==> src/rtl/bus_arbiter_split.sv <==
// Round-robin arbiter for the shared serial bus with single-outstanding split tracking.
// A split master is parked until its slave reports ready, then re-granted with B_SPL_RESUME.
module bus_arbiter_split #(
    parameter int unsigned NUM_MASTERS = 2,
    parameter int unsigned NUM_SLAVES  = 3,
    parameter int unsigned MW          = (NUM_MASTERS > 1) ? $clog2(NUM_MASTERS) : 1,
    parameter int unsigned SW          = (NUM_SLAVES > 1) ? $clog2(NUM_SLAVES) : 1
) (
    input  logic                   CLK,
    input  logic                   RST,
    input  logic [NUM_MASTERS-1:0] M_REQ,
    output logic [NUM_MASTERS-1:0] M_GRANT,
    output logic [NUM_MASTERS-1:0] M_SPLIT,
    output logic [MW-1:0]          BUS_OWNER,
    input  logic [NUM_SLAVES-1:0]  SL_SEL,
    input  logic                   B_SBSY,
    input  logic [NUM_SLAVES-1:0]  SL_READY,
    output logic                   B_SPLIT,
    output logic                   B_SPL_RESUME,
    output logic                   SPLIT_OVF
);

    typedef enum logic [1:0] {StIdle, StGrant, StResume} state_e;

    state_e                   state_q, state_d;
    logic [MW-1:0]            rr_ptr_q, rr_ptr_d;
    logic [MW-1:0]            owner_q, owner_d;
    logic                     split_valid_q, split_valid_d;
    logic [MW-1:0]            split_mst_q, split_mst_d;
    logic [SW-1:0]            split_slv_q, split_slv_d;
    logic                     ovf_q, ovf_d;
    logic [NUM_MASTERS-1:0]   grant_q, grant_d;
    logic [NUM_MASTERS-1:0]   msplit_q, msplit_d;
    logic                     resume_q, resume_d;

    logic [NUM_MASTERS-1:0]   eligible;
    logic [2*NUM_MASTERS-1:0] rotated;
    int                       first_k;
    int                       pick_sum;
    logic [MW-1:0]            rr_pick;
    logic [MW-1:0]            rr_next;
    logic [SW-1:0]            sel_idx;
    logic                     slv_ready;

    function automatic logic [NUM_MASTERS-1:0] mst_onehot(input logic [MW-1:0] idx);
        return {{(NUM_MASTERS-1){1'b0}}, 1'b1} << idx;
    endfunction

    assign eligible  = M_REQ & ~msplit_q;
    assign slv_ready = |(SL_READY & (NUM_SLAVES'(1) << split_slv_q));

    // Rotate the eligible set so bit 0 is rr_ptr, then take the lowest set bit.
    always_comb begin
        rotated = {eligible, eligible} >> rr_ptr_q;
        first_k = 0;
        for (int k = int'(NUM_MASTERS) - 1; k >= 0; k--) begin
            if (rotated[k]) first_k = k;
        end
        pick_sum = int'(rr_ptr_q) + first_k;
        if (pick_sum >= int'(NUM_MASTERS)) pick_sum = pick_sum - int'(NUM_MASTERS);
        rr_pick = MW'(pick_sum);
        rr_next = (32'(rr_pick) + 32'd1 == NUM_MASTERS) ? '0 : rr_pick + 1'b1;
    end

    always_comb begin
        sel_idx = '0;
        for (int s = int'(NUM_SLAVES) - 1; s >= 0; s--) begin
            if (SL_SEL[s]) sel_idx = SW'(s);
        end
    end

    always_ff @(posedge CLK) begin
        if (RST) begin
            state_q       <= StIdle;
            rr_ptr_q      <= '0;
            owner_q       <= '0;
            split_valid_q <= 1'b0;
            split_mst_q   <= '0;
            split_slv_q   <= '0;
            ovf_q         <= 1'b0;
            grant_q       <= '0;
            msplit_q      <= '0;
            resume_q      <= 1'b0;
        end else begin
            state_q       <= state_d;
            rr_ptr_q      <= rr_ptr_d;
            owner_q       <= owner_d;
            split_valid_q <= split_valid_d;
            split_mst_q   <= split_mst_d;
            split_slv_q   <= split_slv_d;
            ovf_q         <= ovf_d;
            grant_q       <= grant_d;
            msplit_q      <= msplit_d;
            resume_q      <= resume_d;
        end
    end

    always_comb begin
        state_d       = state_q;
        rr_ptr_d      = rr_ptr_q;
        owner_d       = owner_q;
        split_valid_d = split_valid_q;
        split_mst_d   = split_mst_q;
        split_slv_d   = split_slv_q;
        ovf_d         = ovf_q;
        case (state_q)
            StIdle: begin
                // A ready split slave outranks any new request.
                if (split_valid_q && slv_ready) begin
                    state_d = StResume;
                    owner_d = split_mst_q;
                end else if (|eligible) begin
                    state_d  = StGrant;
                    owner_d  = rr_pick;
                    rr_ptr_d = rr_next;
                end
            end
            StGrant: begin
                if (B_SBSY && !split_valid_q) begin
                    split_valid_d = 1'b1;
                    split_mst_d   = owner_q;
                    split_slv_d   = sel_idx;
                    state_d       = StIdle;
                end else begin
                    if (B_SBSY) ovf_d = 1'b1;
                    if (!M_REQ[owner_q]) state_d = StIdle;
                end
            end
            StResume: begin
                if (!M_REQ[split_mst_q]) begin
                    split_valid_d = 1'b0;
                    state_d       = StIdle;
                end
            end
            default: state_d = StIdle;
        endcase
    end

    always_comb begin
        grant_d  = (state_d == StIdle) ? '0 : mst_onehot(owner_d);
        msplit_d = split_valid_d ? mst_onehot(split_mst_d) : '0;
        resume_d = (state_d == StResume);
    end

    assign M_GRANT      = grant_q;
    assign M_SPLIT      = msplit_q;
    assign BUS_OWNER    = owner_q;
    assign B_SPLIT      = split_valid_q;
    assign B_SPL_RESUME = resume_q;
    assign SPLIT_OVF    = ovf_q;

endmodule

==> config.mk <==
export PLATFORM = ihp-sg13g2
export DESIGN_NAME = bus_arbiter_split
export DESIGN_NICKNAME = d
export VERILOG_FILES = /design/src/rtl/bus_arbiter_split.sv
export SDC_FILE = /design/constraint.sdc
export NUM_CORES = 1
export LEC_CHECK = 0
export BUFFER_PORTS_ARGS = -buffer_cell sg13g2_buf_2
export CAP_MARGIN = 25
export CORE_AREA = 18 18 81 84
export CTS_BUF_LIST = sg13g2_buf_4
export DETAILED_ROUTE_END_ITERATION = 6
export DIE_AREA = 0 0 99 102
export GPL_ROUTABILITY_DRIVEN = 0
export PLACE_DENSITY = 0.6
export SLEW_MARGIN = 20
export SYNTH_ARGS = -nofsm -noshare
export SYNTH_HDL_FRONTEND = slang
export SYNTH_SLANG_ARGS = --single-unit
==> constraint.sdc <==
create_clock -name CLK -period 1.17 [get_ports CLK]
set_input_delay 0.234 -clock CLK [delete_from_list [all_inputs] [get_ports CLK]]
set_output_delay 0.234 -clock CLK [all_outputs]
set_load 0.01 [all_outputs]
==> ihp-sg13g2_excerpts/config.mk <==
# Some lines of ihp-sg13g2/config.mk
# A value set with ?= is a default, which the design's own settings replace.
export DONT_USE_CELLS += \
sg13g2_lgcp_1 \
sg13g2_sighold \
sg13g2_slgcp_1 \
sg13g2_dfrbp_2
export IO_PLACER_V ?= Metal2
export IO_PLACER_H ?= Metal3
export CORE_MARGIN ?= 17.5
export PLACE_DENSITY ?= 0.65
export MIN_ROUTING_LAYER    ?= Metal2
export MAX_ROUTING_LAYER    ?= Metal5
==> ihp-sg13g2_excerpts/tech.lef <==
# Some lines of ihp-sg13g2/lef/sg13g2_tech.lef
LAYER Metal2
  TYPE ROUTING ;
  DIRECTION VERTICAL ;
  PITCH 0.48 ;
  WIDTH 0.20 ;
END Metal2
LAYER Metal3
  TYPE ROUTING ;
  DIRECTION HORIZONTAL ;
  PITCH 0.42 ;
  WIDTH 0.20 ;
END Metal3
LAYER Metal4
  TYPE ROUTING ;
  DIRECTION VERTICAL ;
  PITCH 0.48 ;
  WIDTH 0.20 ;
END Metal4
LAYER Metal5
  TYPE ROUTING ;
  DIRECTION HORIZONTAL ;
  PITCH 0.42 ;
  WIDTH 0.20 ;
END Metal5
# Some lines of ihp-sg13g2/lef/sg13g2_stdcell.lef
SITE CoreSite
  CLASS CORE ;
  SIZE 0.48 BY 3.78 ;
END CoreSite
==> ihp-sg13g2_excerpts/setRC.tcl <==
# Some lines of ihp-sg13g2/setRC.tcl
# kohm/um and pF/um, for estimates until the routed wires are extracted.
set_layer_rc -layer Metal2 -resistance 2.53519E-03 -capacitance 1.69121E-04
set_layer_rc -layer Metal3 -resistance 1.54329E-03 -capacitance 1.82832E-04
set_layer_rc -layer Metal4 -resistance 6.31424E-04 -capacitance 1.66454E-04
set_layer_rc -layer Metal5 -resistance 6.84051E-04 -capacitance 8.57431E-05
set_wire_rc -signal -resistance 2.07259E-03 -capacitance 1.73072E-04
set_wire_rc -clock -resistance 2.48603E-03 -capacitance 1.44812E-04
==> ihp-sg13g2_excerpts/cells.lib <==
/* An excerpt, not the whole library; the values are those that the flow read. It holds, for a
   selection of cell families, the type with the most total area after synthesis of run 1. Some
   cells of the worst setup path after layout of run 1 are included. Delay tables are given for some
   arcs of that path, cut to the rows and columns near its slews and loads. Of an arc's conditions,
   only those that set its delay on the path are kept. Other cells, attributes and tables are
   omitted. */
/* ihp-sg13g2/lib/sg13g2_stdcell_typ_1p20V_25C.lib */
library (sg13g2_stdcell_typ_1p20V_25C) {
  delay_model : table_lookup;
  capacitive_load_unit (1,pf);
  leakage_power_unit : "1pW";
  time_unit : "1ns";
  voltage_unit : "1V";
  nom_temperature : 25;
  nom_voltage : 1.2;
  operating_conditions (sg13g2_stdcell_typ_1p20V_25C) {
    process : 1;
    temperature : 25;
    voltage : 1.2;
  }
  lu_table_template (TIMING_DELAY_7x7ds1) {
    variable_1 : input_net_transition;
    variable_2 : total_output_net_capacitance;
  }
  cell (sg13g2_a21oi_1) {
    area : 9.072;
    cell_leakage_power : 114.477;
    pin (Y) {
      direction : "output";
      function : "!((A1*A2)+B1)";
    }
    pin (A1) {
      direction : "input";
      capacitance : 0.00301392;
    }
    pin (A2) {
      direction : "input";
      capacitance : 0.00304949;
    }
    pin (B1) {
      direction : "input";
      capacitance : 0.00287829;
    }
  }
  cell (sg13g2_and2_1) {
    area : 9.072;
    pin (X) {
      direction : "output";
      function : "(A*B)";
      timing () {
        related_pin : "B";
        timing_sense : positive_unate;
        timing_type : combinational;
        cell_rise (TIMING_DELAY_7x7ds1) {
          index_1 ("0.0186, 0.0966");
          index_2 ("0.001, 0.0234");
          values ( \
            "0.0708644, 0.139707", \
            "0.101782, 0.171414" \
          );
        }
      }
    }
    pin (A) {
      direction : "input";
      capacitance : 0.00254256;
    }
    pin (B) {
      direction : "input";
      capacitance : 0.00253612;
    }
  }
  cell (sg13g2_dfrbpq_1) {
    area : 48.9888;
    cell_leakage_power : 510.516;
    pin (Q) {
      direction : "output";
      function : "IQ";
      timing () {
        related_pin : "CLK";
        timing_sense : non_unate;
        timing_type : rising_edge;
        cell_rise (TIMING_DELAY_7x7ds1) {
          index_1 ("0.0186, 0.0966");
          index_2 ("0.001, 0.0234, 0.039");
          values ( \
            "0.156312, 0.221556, 0.264872", \
            "0.193883, 0.259702, 0.303134" \
          );
        }
      }
    }
    pin (CLK) {
      direction : "input";
      capacitance : 0.00276968;
    }
    pin (D) {
      direction : "input";
      capacitance : 0.00141962;
    }
    pin (RESET_B) {
      direction : "input";
      capacitance : 0.00508666;
    }
    ff (IQ,IQN) {
      clear : "RESET_B'";
      clocked_on : "CLK";
      next_state : "D";
    }
  }
  cell (sg13g2_mux2_1) {
    area : 18.144;
    cell_leakage_power : 246.339;
    pin (X) {
      direction : "output";
      function : "(!S*A0)+(S*A1)";
    }
    pin (A0) {
      direction : "input";
      capacitance : 0.00278055;
    }
    pin (A1) {
      direction : "input";
      capacitance : 0.00288461;
    }
    pin (S) {
      direction : "input";
      capacitance : 0.00505031;
    }
  }
  cell (sg13g2_mux2_2) {
    area : 19.9584;
    pin (X) {
      direction : "output";
      function : "(!S*A0)+(S*A1)";
      timing () {
        related_pin : "S";
        timing_sense : negative_unate;
        timing_type : combinational;
        when : "(A0 * !A1)";
        cell_rise (TIMING_DELAY_7x7ds1) {
          index_1 ("0.174, 0.3294, 0.6408");
          index_2 ("0.001, 0.0468, 0.078");
          values ( \
            "0.181965, 0.259622, 0.303755", \
            "0.21151, 0.289257, 0.333334", \
            "0.252583, 0.330581, 0.37461" \
          );
        }
      }
    }
    pin (A0) {
      direction : "input";
      capacitance : 0.00277208;
    }
    pin (A1) {
      direction : "input";
      capacitance : 0.00287527;
    }
    pin (S) {
      direction : "input";
      capacitance : 0.00504218;
    }
  }
  cell (sg13g2_nand3b_1) {
    area : 12.7008;
    cell_leakage_power : 134.524;
    pin (Y) {
      direction : "output";
      function : "!(!A_N*B*C)";
      timing () {
        related_pin : "C";
        timing_sense : negative_unate;
        timing_type : combinational;
        cell_fall (TIMING_DELAY_7x7ds1) {
          index_1 ("0.0186, 0.0966, 0.174");
          index_2 ("0.0234, 0.039");
          values ( \
            "0.196311, 0.289526", \
            "0.226951, 0.320666", \
            "0.253028, 0.347963" \
          );
        }
      }
    }
    pin (A_N) {
      direction : "input";
      capacitance : 0.00222256;
    }
    pin (B) {
      direction : "input";
      capacitance : 0.00297309;
    }
    pin (C) {
      direction : "input";
      capacitance : 0.00298984;
    }
  }
  cell (sg13g2_nor2_1) {
    area : 7.2576;
    cell_leakage_power : 82.9235;
    pin (Y) {
      direction : "output";
      function : "!(A+B)";
    }
    pin (A) {
      direction : "input";
      capacitance : 0.00304068;
    }
    pin (B) {
      direction : "input";
      capacitance : 0.00291906;
    }
  }
  cell (sg13g2_nor2b_2) {
    area : 12.7008;
    pin (Y) {
      direction : "output";
      function : "!(A+!B_N)";
      timing () {
        related_pin : "B_N";
        timing_sense : positive_unate;
        timing_type : combinational;
        cell_rise (TIMING_DELAY_7x7ds1) {
          index_1 ("0.0186, 0.0966, 0.174");
          index_2 ("0.001, 0.0468");
          values ( \
            "0.0785573, 0.213982", \
            "0.116584, 0.252127", \
            "0.14183, 0.278166" \
          );
        }
      }
    }
    pin (A) {
      direction : "input";
      capacitance : 0.00567165;
    }
    pin (B_N) {
      direction : "input";
      capacitance : 0.00268047;
    }
  }
}
; Use of the excerpt's cells after synthesis of run 1
[synth_cell_usage]
columns = cell_type, n, total_area_um2
row1 = dfrbpq_1, 13, 636.9
row2 = mux2_1, 5, 90.7
row3 = a21oi_1, 6, 54.4
row4 = nor2_1, 7, 50.8
row5 = nand3b_1, 3, 38.1
row6 = and2_1, 4, 36.3
row7 = mux2_2, 1, 20.0
row8 = nor2b_2, 1, 12.7
row9 = other types (11), 31, 264.9
row10 = total, 71, 1204.8

; Cell delays on the worst setup path of the routed design of run 1
; With extracted wires. A load is pins plus wire; the timer also models wire resistance, so a delay can differ from the table's value at that load.
[layout_launch]
path_type = reg2reg
launch_clock_arrival_ns = 0.1719
[layout_path_arcs]
columns = cell_type, pins, edge_in_out, input_wire_delay_ns, input_slew_ns, fanout, load_cap_pF, arc_delay_ns, t_out_ns
row1 = dfrbpq_1, CLK to Q, rise to rise, 0.0000, 0.0468, 5, 0.0168, 0.2160, 0.3879
row2 = nor2b_2, B_N to Y, rise to rise, 0.0001, 0.0761, 3, 0.0129, 0.1418, 0.5298
row3 = nand3b_1, C to Y, rise to fall, 0.0001, 0.0789, 6, 0.0249, 0.2286, 0.7585
row4 = mux2_2, S to X, fall to rise, 0.0003, 0.2234, 3, 0.0103, 0.2072, 0.9659
row5 = and2_1, B to X, rise to rise, 0.0001, 0.0432, 1, 0.0040, 0.0898, 1.0558
[layout_path_end]
arrival_ns = 1.0558
required_time_ns = 1.2294
setup_slack_ns = 0.1736

==> summary.txt, run 1 <==
Timing
  • FMAX: 1000 MHz
  • Least-Margin Pin Slew: 0.223 ns
  • Worst slew margin relative to its limit: 91.1%
  • Pins over their fanout limit: 0
  • RSZ-0062 raised after global routing: false
  • Setup tns final: 0 ns
  • Setup violators final: 0
  • Max Clock Skew: 0.00259 ns
  • Final Hold Viols: 0
  • Tcrit/Tclk final: 85.2%
  • Fin crit period: 0.996 ns
  • Max Slew Vio Count: 0

Worst setup path
  • Crit path launch type: register
  • Worst Path Arrival: 1.06 ns
  • Max stage delay on crit path: 0.23 ns
  • CP max FO: 6
  • CP max stage cell: nand3b_1
  • Critical path cell sequence: nor2b_2, nand3b_1, mux2_2, and2_1
  • CP Data Required Time: 1.23 ns
  • Setup CP Type: register to register
  • Setup crit end kind: register

Synth
  • YS warnings: 1
  • Avg Inst Size Synth: 17.0 um2
  • Synth cell types: 19
  • Post-Syn Area: 1200 um2
  • Post-synthesis sequential area ratio: 52.9%
  • Post-Syn Instances: 71
  • Yosys reg bits: 13

Floorplanning
  • Die Area: 10100 um2
  • Core area: 4010 um2
  • Site Rows: 17
  • Die W: 99 um
  • Initial cell density of the core: 30.0%
  • Io pins: 19
  • N_taps: 0
  • Die height: 102 um

Final layout
  • # diodes: 0
  • Fin util: 37.5%
  • Layout cell share with drive strength beyond 1: 21.9%
  • # nets final: 117
  • Fillcell total: 267
  • Reg area: 637 um2
  • Multi-input gate area: 533 um2
  • Synth-to-Final Area Change: 24.8%
  • Final Non-Filler Cells: 105

Power
  • VDD IR max: 0.00488 V
  • Sw frac: 17.4%
  • Internal power: 0.803 mW
  • Psw: 0.169 mW
  • Pwr/cell area: 646 nW/um2
  • Overall Power: 0.972 mW
  • Combinational power share: 12.8%
  • Pleak: 160 nW
  • Clk pwr share: 19.2%
  • Sequential power share: 68.0%

Detailed routing
  • Routed Antenna Nets: 0
  • Wire length on Metal2: 1140 um
  • Routed WL per cell: 19.9 um
  • Detail Route Metal4 WL: 0 um
  • Detailed Route WL: 2090 um
  • Routed wl Metal3: 948 um
  • Via count: 533
  • Initial DRT Pass Iterations: 3
  • Routed vias/inst: 5.08
  • Iter 0 DRT Violations: 62
  • # DRC: 0

Place
  • Input/output buffers: 18
  • Placed Cells incl. Taps: 101
  • DPL Wire Length: 1760 um

GRT
  • First-pass GRT wire length: 3620 um
  • Overflow after GRT: 0
  • Tot GR Track Use: 3.41%
  • Pin count of the biggest net entering global routing: 9
  • Initial antenna violation count: 0
  • Vias in the first global route: 598

Run
  • Max cap viols: 0

Clock tree
  • CTS Buf Count: 3
  • Worst-Skew Late Latency: 0.17 ns
  • H-tree levels: 1
  • Clock root cell: buf_4
  • CTS sink cnt: 13
  • Longest Clk Path Bufs: 2
  • Clock-pin slew on the worst setup and hold paths: 0.05 ns
  • Post-CTS Repair Setup Buffers: 0
  • Post-CTS sizing: 0
  • Cts hold-fix bufs: 0
  • CTS tree: done

Worst hold path
  • Worst hold-check path type: primary input to register

Run status
  • Status: complete, no violations
## worst paths after layout
path / from / to / slack [ns] / cells past startpoint
setup / recovery: state_q[0] / split_mst_q / 0.17 / 4
hold / removal: RST / SPLIT_OVF / 0.24 / 2
setup reg to reg: state_q[0] / split_mst_q / 0.17 / 4
hold reg to reg: SPLIT_OVF / SPLIT_OVF / 0.29 / 2
## cells by family after synthesis
| group | synth area share, % |
|---|---|
| other | 0.602 |
| flip-flops | 52.9 |
| multiplexers | 9.19 |
| AND/OR/NAND/NOR | 26.4 |
| buffers and inverters | 2.26 |
| AO/OA/AOI/OAI | 8.73 |
## cell usage in the layout, fill, tap and decap left out, drive strengths merged
cell type   n
tiehi      13
buf        21
nor2b       6
o21ai       4
dfrbpq     13
nand4       1
nor3        4
nor4        1
nand2       3
mux2        6
nand3       4
nand3b      3
nand2b      2
a21oi       6
a221oi      1
nor2        7
inv         6
and2        4
## critical path: cells and delay by family, from the launching register on
family           cells  cell delay, ns
AND/OR/NAND/NOR      3            0.46
flip-flops           1            0.22
multiplexers         1            0.21
## power by group through the flow
stage	sequential [mW]	clock (mW)	combinational, mW
after floorplan	0.669	0	0.0757
after global placement	0.668	0	0.123
after detailed placement	0.668	0	0.125
after CTS	0.660	0.192	0.125
after global routing	0.663	0.209	0.143
final	0.661	0.186	0.125
## cell type report
class | instances | area share, %
flip-flops and latches | 13 | 42.3
multi-input cells | 52 | 35.5
repair buffers | 18 | 10.9
tie cells | 13 | 6.27
clock buffers | 3 | 2.90
inverters | 5 | 1.81
clock inverters | 1 | 0.362
## routing by layer
metal   track usage, %  vias up  share of wire (%)
Metal1               -      311                  -
Metal2            8.32      222                 55
Metal3            5.57        0                 45
Metal4               0        0                  0
Metal5               0        -                  0
## cell usage after synthesis
master / number / area [um2]
a21oi_1: 6 / 54.4
a221oi_1: 1 / 14.5
and2_1: 4 / 36.3
dfrbpq_1: 13 / 637
inv_1: 5 / 27.2
mux2_1: 5 / 90.7
mux2_2: 1 / 20.0
nand2_1: 3 / 21.8
nand2b_1: 2 / 18.1
nand3_1: 4 / 36.3
nand3b_1: 3 / 38.1
nand4_1: 1 / 10.9
nor2_1: 7 / 50.8
nor2b_1: 5 / 45.4
nor2b_2: 1 / 12.7
nor3_1: 4 / 36.3
nor4_1: 1 / 10.9
o21ai_1: 4 / 36.3
tiehi: 1 / 7.26
## sequential cells by signal, summed over array words and instances, names as in the netlist
register     cells
M_GRANT          2
B_SPLIT          1
split_slv_q      2
split_mst_q      1
state_q          2
SPLIT_OVF        1
M_SPLIT          2
rr_ptr_q         1
BUS_OWNER        1
## through the flow
| step | cell area (um2) | hold WS (ns) | setup WS [ns] |
|---|---|---|---|
| after CTS | 1500 | 0.246 | 0.160 |
| final | 1500 | 0.245 | 0.174 |
| after global routing | 1500 | 0.256 | 0.0318 |
| after floorplan | 1290 | 0.274 | 0.273 |
| after detailed placement | 1460 | 0.283 | 0.158 |
| after global placement | 1460 | 0.279 | 0.174 |
Note: power is estimated with default switching activity, not from simulation.
==> inputs of run 2 (changes only) <==
--- a/config.mk
+++ b/config.mk
@@ -12,6 +12,7 @@
 export DETAILED_ROUTE_END_ITERATION = 6
 export DIE_AREA = 0 0 99 102
 export GPL_ROUTABILITY_DRIVEN = 0
+export MAX_ROUTING_LAYER = Metal4
 export PLACE_DENSITY = 0.6
 export SLEW_MARGIN = 20
 export SYNTH_ARGS = -nofsm -noshare
==> run 2 against run 1 <==
Sequential share of layout area unchanged; maximum frequency up 0.41%; clock-buffer cell count did not move; critical path depth increased by 1; worst hold slack improved by 0.00073 ns; via count shrank 0.94%; routed wire length up 0.14%; worst setup slack better by 0.0041 ns; clock skew fell by 0.0016 ns; total power is 0.23% lower; critical endpoint is now rr_ptr_q; largest power group unchanged.
==> summary.txt, run 2 (same netlist as run 1, synthesis figures left out) <==
Final layout
  • # diodes: 0 (unchanged)
  • Layout cell share with drive strength beyond 1: 21.9% (unchanged)
  • Final Non-Filler Cells: 105 (unchanged)
  • Fillcell total: 267 (unchanged)
  • Most frequent cells in the layout: buf_2 (18), dfrbpq_1 (13), tiehi (13), nor2_1 (7) (unchanged)
  • Final Cell Area: 1500 um2 (unchanged)
  • Commonest non-fill, non-tap cell in the layout: buf_2 (unchanged)
  • Synth-to-Final Area Change: 24.8% (unchanged)
  • Fin util: 37.5% (unchanged)
  • # nets final: 117 (unchanged)

Detailed routing
  • Routed Antenna Nets: 0 (unchanged)
  • Via count: 528 (was 533)
  • Iter 0 DRT Violations: 60 (was 62)
  • Routed WL per cell: 19.9 um (about the same)
  • Detailed Route WL: 2090 um (about the same)
  • Initial DRT Pass Iterations: 3 (unchanged)
  • # DRC: 0 (unchanged)
  • Routed vias/inst: 5.03 (was 5.08)

Place
  • Placed Cells incl. Taps: 101 (unchanged)
  • DPL Wire Length: 1760 um (unchanged)
  • Post-DP Area: 1460 um2 (unchanged)
  • Input/output buffers: 18 (unchanged)

Floorplanning
  • Site Rows: 17 (unchanged)
  • Io pins: 19 (unchanged)
  • N_taps: 0 (unchanged)
  • Core area: 4010 um2 (unchanged)
  • Die W: 99 um (unchanged)
  • Die Area: 10100 um2 (unchanged)
  • Die height: 102 um (unchanged)
  • Initial cell density of the core: 30.0% (unchanged)

GRT
  • Initial antenna violation count: 0 (unchanged)
  • Pin count of the biggest net entering global routing: 9 (unchanged)
  • Overflow after GRT: 0 (unchanged)
  • First-pass GRT wire length: 3650 um (was 3620 um)
  • Vias in the first global route: 597 (was 598)
  • Tot GR Track Use: 4.72% (was 3.41%)

Power
  • Pleak: 160 nW (unchanged)
  • VDD IR max: 0.00488 V (about the same)
  • Pwr/cell area: 644 nW/um2 (was 646 nW/um2)

Timing
  • Least-Margin Pin Slew: 0.222 ns (was 0.223 ns)
  • Setup violators final: 0 (unchanged)
  • Setup tns final: 0 ns (unchanged)
  • Final Hold Viols: 0 (unchanged)
  • Hold slack: 0.245 ns (about the same)
  • Fin crit period: 0.992 ns (was 0.996 ns)
  • Worst slew margin relative to its limit: 91.1% (about the same)
  • RSZ-0062 raised after global routing: false (unchanged)
  • Pins over their fanout limit: 0 (unchanged)
  • Max Slew Vio Count: 0 (unchanged)
  • Tcrit/Tclk final: 84.8% (was 85.2%)
  • FMAX: 1010 MHz (was 1000 MHz)
  • Max Clock Skew: 0.000953 ns (was 0.00259 ns)

Clock tree
  • Worst-Skew Late Latency: 0.17 ns (about the same)
  • Post-CTS sizing: 0 (unchanged)
  • Cts hold-fix bufs: 0 (unchanged)
  • CTS sink cnt: 13 (unchanged)
  • H-tree levels: 1 (unchanged)
  • CTS Buf Count: 3 (unchanged)
  • Clock root cell: buf_4 (unchanged)
  • Longest Clk Path Bufs: 2 (unchanged)
  • Clock-pin slew on the worst setup and hold paths: 0.05 ns (about the same)
  • CTS tree: done (unchanged)
  • Post-CTS Repair Setup Buffers: 0 (unchanged)

Worst setup path
  • Setup crit end kind: register (unchanged)
  • CP max FO: 4 (was 6)
  • Worst Path Arrival: 1.02 ns (was 1.06 ns)
  • Setup CP Type: register to register (unchanged)
  • CP Data Required Time: 1.19 ns (was 1.23 ns)
  • Crit path launch type: register (unchanged)

Worst hold path
  • Worst hold-check path type: primary input to register (unchanged)

Run
  • Max cap viols: 0 (unchanged)

Run status
  • Status: complete, no violations (unchanged)
run 2: layer usage:
| layer | routed length, um | track usage (%) | share of wire, % | vias to the layer above |
|---|---|---|---|---|
| Metal1 | - | - | - | 312 |
| Metal2 | 1150 | 8.42 | 55 | 216 |
| Metal3 | 948 | 5.54 | 45 | 0 |
| Metal4 | 0 | 0 | 0 | 0 |
| Metal5 | 0 | - | 0 | - |
run 2: layout make-up:
class	instances	area, um2	area share (%)
Clock buffer	3	43.5	2.90
Clock inverter	1	5.44	0.362
Inverter	5	27.2	1.81
Multi-Input combinational cell	52	533	35.5
Sequential cell	13	637	42.3
Tie cell	13	94.3	6.27
Timing Repair Buffer	18	163	10.9
run 2: worst max-delay path, cell delays in order, from the launching register on:
cell and delay, ns:
dfrbpq_1 0.21, mux2_1 0.17, mux2_1 0.13, nand2_1 0.10, nand3_1 0.09, a221oi_1 0.16
run 2: stage by stage:
stage                     total power, mW  setup WS (ns)
after global placement              0.791          0.174
after global routing                 1.01         0.0313
final                               0.969          0.178
after detailed placement            0.793          0.158
after CTS                           0.977          0.160
after floorplan                     0.745          0.273
run 2: where the power goes:
group / internal [mW] / total (mW) / switching (mW)
sequential: 0.644 / 0.661 / 0.0166
clock: 0.0970 / 0.184 / 0.0870
combinational: 0.0617 / 0.124 / 0.0628
run 2: path summary, 6_finish.rpt:
path | start | endpoint | slack (ns) | cells past startpoint
setup / recovery | split_slv_q[0] | rr_ptr_q | 0.18 | 5
hold reg to reg | SPLIT_OVF | SPLIT_OVF | 0.29 | 2
setup reg to reg | split_slv_q[0] | rr_ptr_q | 0.18 | 5
hold / removal | RST | SPLIT_OVF | 0.25 | 2
==> inputs of run 3 (changes only) <==
--- a/config.mk
+++ b/config.mk
@@ -13,7 +13,7 @@
 export DIE_AREA = 0 0 99 102
 export GPL_ROUTABILITY_DRIVEN = 0
 export MAX_ROUTING_LAYER = Metal4
-export PLACE_DENSITY = 0.6
+export PLACE_DENSITY = 0.61
 export SLEW_MARGIN = 20
 export SYNTH_ARGS = -nofsm -noshare
 export SYNTH_HDL_FRONTEND = slang
==> constraint.sdc (replaced) <==
create_clock -name CLK -period 0.8 [get_ports CLK]
set_input_delay 0.16 -clock CLK [delete_from_list [all_inputs] [get_ports CLK]]
set_output_delay 0.16 -clock CLK [all_outputs]
set_load 0.01 [all_outputs]
==> run 3 against run 2 <==
The flow now finishes with violations (setup timing); worst setup slack got worse by 0.31 ns; utilization increased by 6.8 points; sequential power increased by 46%; critical endpoint is now state_q[0]; routed wire length increased by 31%; final area increased by 18%; clock power increased by 54%; via count increased by 25%; clock skew increased by 0.0026 ns; critical path type unchanged; sequential share of layout area decreased by 6.3 points; non-clock buffer count increased by 26; global-route usage increased by 0.78 points; sequential cell count unchanged.
==> summary.txt, run 3 (same netlist as run 1, synthesis figures left out) <==
Run status
  • Status: complete, but fails checks (was complete, no violations)
  • Violated checks: setup timing

Detailed routing
  • Routed Antenna Nets: 0 (unchanged)
  • Routed vias/inst: 5.03 (about the same)
  • Via count: 659 (was 528)
  • Routed WL per cell: 20.9 um (was 19.9 um)
  • # DRC: 0 (unchanged)
  • Initial DRT Pass Iterations: 4 (was 3)
  • Iter 0 DRT Violations: 69 (was 60)
  • Detailed Route WL: 2740 um (was 2090 um)

Timing
  • Final Hold Viols: 0 (unchanged)
  • Final worst setup slack: -0.137 ns (was 0.178 ns)
  • Hold slack: 0.150 ns (was 0.245 ns)
  • Max Slew Vio Count: 0 (unchanged)
  • Tcrit/Tclk final: 117% (was 84.8%)
  • RSZ-0062 raised after global routing: true (was false)
  • Worst slew margin relative to its limit: 94.1% (was 91.1%)
  • Setup violators final: 11 (was 0)
  • FMAX: 1070 MHz (was 1010 MHz)
  • Pins over their fanout limit: 0 (unchanged)
  • Fin crit period: 0.937 ns (was 0.992 ns)
  • Max Clock Skew: 0.00356 ns (was 0.000953 ns)
  • Least-Margin Pin Slew: 0.148 ns (was 0.222 ns)

Clock tree
  • Worst-Skew Late Latency: 0.18 ns (was 0.17 ns)
  • CTS tree: done (unchanged)
  • Clock root cell: buf_4 (unchanged)
  • CTS Buf Count: 3 (unchanged)
  • Clock-pin slew on the worst setup and hold paths: 0.05 ns (about the same)
  • Cts hold-fix bufs: 0 (unchanged)
  • Longest Clk Path Bufs: 2 (unchanged)
  • H-tree levels: 1 (unchanged)
  • CTS sink cnt: 13 (unchanged)

Final layout
  • Most frequent cells in the layout: buf_1 (22), buf_2 (20), tiehi (13), dfrbpq_1 (11), inv_1 (6) (was buf_2 (18), dfrbpq_1 (13), tiehi (13), nor2_1 (7))
  • Final Non-Filler Cells: 131 (was 105)
  • Commonest non-fill, non-tap cell in the layout: buf_1 (was buf_2)
  • Layout cell share with drive strength beyond 1: 29.8% (was 21.9%)
  • Synth-to-Final Area Change: 47.6% (was 24.8%)
  • # diodes: 0 (unchanged)
  • # nets final: 143 (was 117)

Worst hold path
  • Worst hold-check path type: primary input to register (unchanged)
  • Hold_sp: RST (unchanged)

Worst setup path
  • Worst reg-to-reg setup slack: -0.14 ns (was 0.18 ns)
  • Setup CP Type: register to register (unchanged)
  • Crit path launch: split_slv_q[0] (unchanged)
  • Setup crit end kind: register (unchanged)
  • Worst r2r src: split_slv_q[0] (unchanged)
  • Worst Path Arrival: 0.99 ns (was 1.02 ns)
  • Crit path launch type: register (unchanged)
  • CP Data Required Time: 0.85 ns (was 1.19 ns)
  • CP max FO: 4 (unchanged)

Power
  • Combinational power share: 17.4% (was 12.8%)
  • Internal power: 1.22 mW (was 0.803 mW)
  • Pleak: 147 nW (was 160 nW)
  • Pwr/cell area: 850 nW/um2 (was 644 nW/um2)
  • Clk pwr share: 18.8% (was 19.0%)
  • Psw: 0.290 mW (was 0.166 mW)
  • VDD IR max: 0.00720 V (was 0.00488 V)
  • Overall Power: 1.51 mW (was 0.969 mW)
  • Sw frac: 19.2% (was 17.2%)
  • Sequential power share: 63.8% (was 68.2%)

GRT
  • Initial antenna violation count: 0 (unchanged)
  • Tot GR Track Use: 5.50% (was 4.72%)
  • Pin count of the biggest net entering global routing: 8 (was 9)
  • First-pass GRT wire length: 4360 um (was 3650 um)
  • Vias in the first global route: 679 (was 597)
  • Overflow after GRT: 0 (unchanged)

Place
  • Pre-CTS WS: -0.117 ns (was 0.158 ns)
  • Placed Cells incl. Taps: 123 (was 101)
  • Input/output buffers: 18 (unchanged)
  • DPL Wire Length: 2120 um (was 1760 um)

Floorplanning
  • Die Area: 10100 um2 (unchanged)
  • Die height: 102 um (unchanged)
  • Io pins: 19 (unchanged)
  • Die W: 99 um (unchanged)
  • Site Rows: 17 (unchanged)
  • Core area: 4010 um2 (unchanged)
  • Initial cell density of the core: 30.0% (unchanged)
  • N_taps: 0 (unchanged)

Run
  • Max cap viols: 0 (unchanged)
==> run 3: power by group through the flow <==
stage | combinational [mW] | sequential, mW | clock (mW)
4_1_cts | 0.254 | 0.963 | 0.295
6_report | 0.264 | 0.965 | 0.284
3_3_place_gp | 0.226 | 0.975 | 0
5_1_grt | 0.292 | 0.967 | 0.323
3_5_place_dp | 0.234 | 0.975 | 0
2_1_floorplan | 0.114 | 0.981 | 0
==> run 3: critical path, stage by stage (launching register included) <==
cell,delay (ns)
dfrbpq_1,0.19
mux2_1,0.16
mux2_1,0.14
buf_1,0.08
and2_2,0.10
buf_1,0.07
o21ai_1,0.07
==> run 3: cell type report <==
cell class | count | area [um2]
fillers | 252 | 2230
flip-flops and latches | 13 | 640
clock inverters | 1 | 5.44
repair buffers | 44 | 379
clock buffers | 3 | 43.5
multi-input cells | 52 | 588
inverters | 5 | 27.2
tie cells | 13 | 94.3
==> run 3: final timing paths <==
path | cells after the start | end
max reg2reg | 6 | state_q[0]
min | 2 | B_SPLIT
min reg2reg | 2 | SPLIT_OVF
max | 6 | state_q[0]
==> run 3: layer usage <==
layer | up-vias | wire length (um) | share of wire (%) | global-route usage [%]
Metal1 | 361 | - | - | -
Metal2 | 278 | 1610 | 59 | 10.8
Metal5 | - | 0 | 0 | -
Metal3 | 20 | 1040 | 38 | 5.65
Metal4 | 0 | 90 | 3.3 | 0
==> run 3: what timing repair did <==
| item | 4_1_cts | 5_1_grt |
|---|---|---|
| endpoints found under the setup margin | 11 | 14 |
| cloned | 0 | 0 |
| pin swaps | 5 | 5 |
| setup buffers | 2 | 2 |
| gates resized for setup | 9 | 3 |
==> run 3: through the flow <==
step / instance area [um2] / setup TNS (ns) / utilization [%]
after floorplan: 1300 / -0.414 / -
after global placement: 1630 / -0.477 / 40.8
after detailed placement: 1630 / -0.765 / 40.8
after CTS: 1750 / -0.913 / 43.8
after global routing: 1780 / -1.88 / 44.3
final: 1780 / -1.17 / 44.3
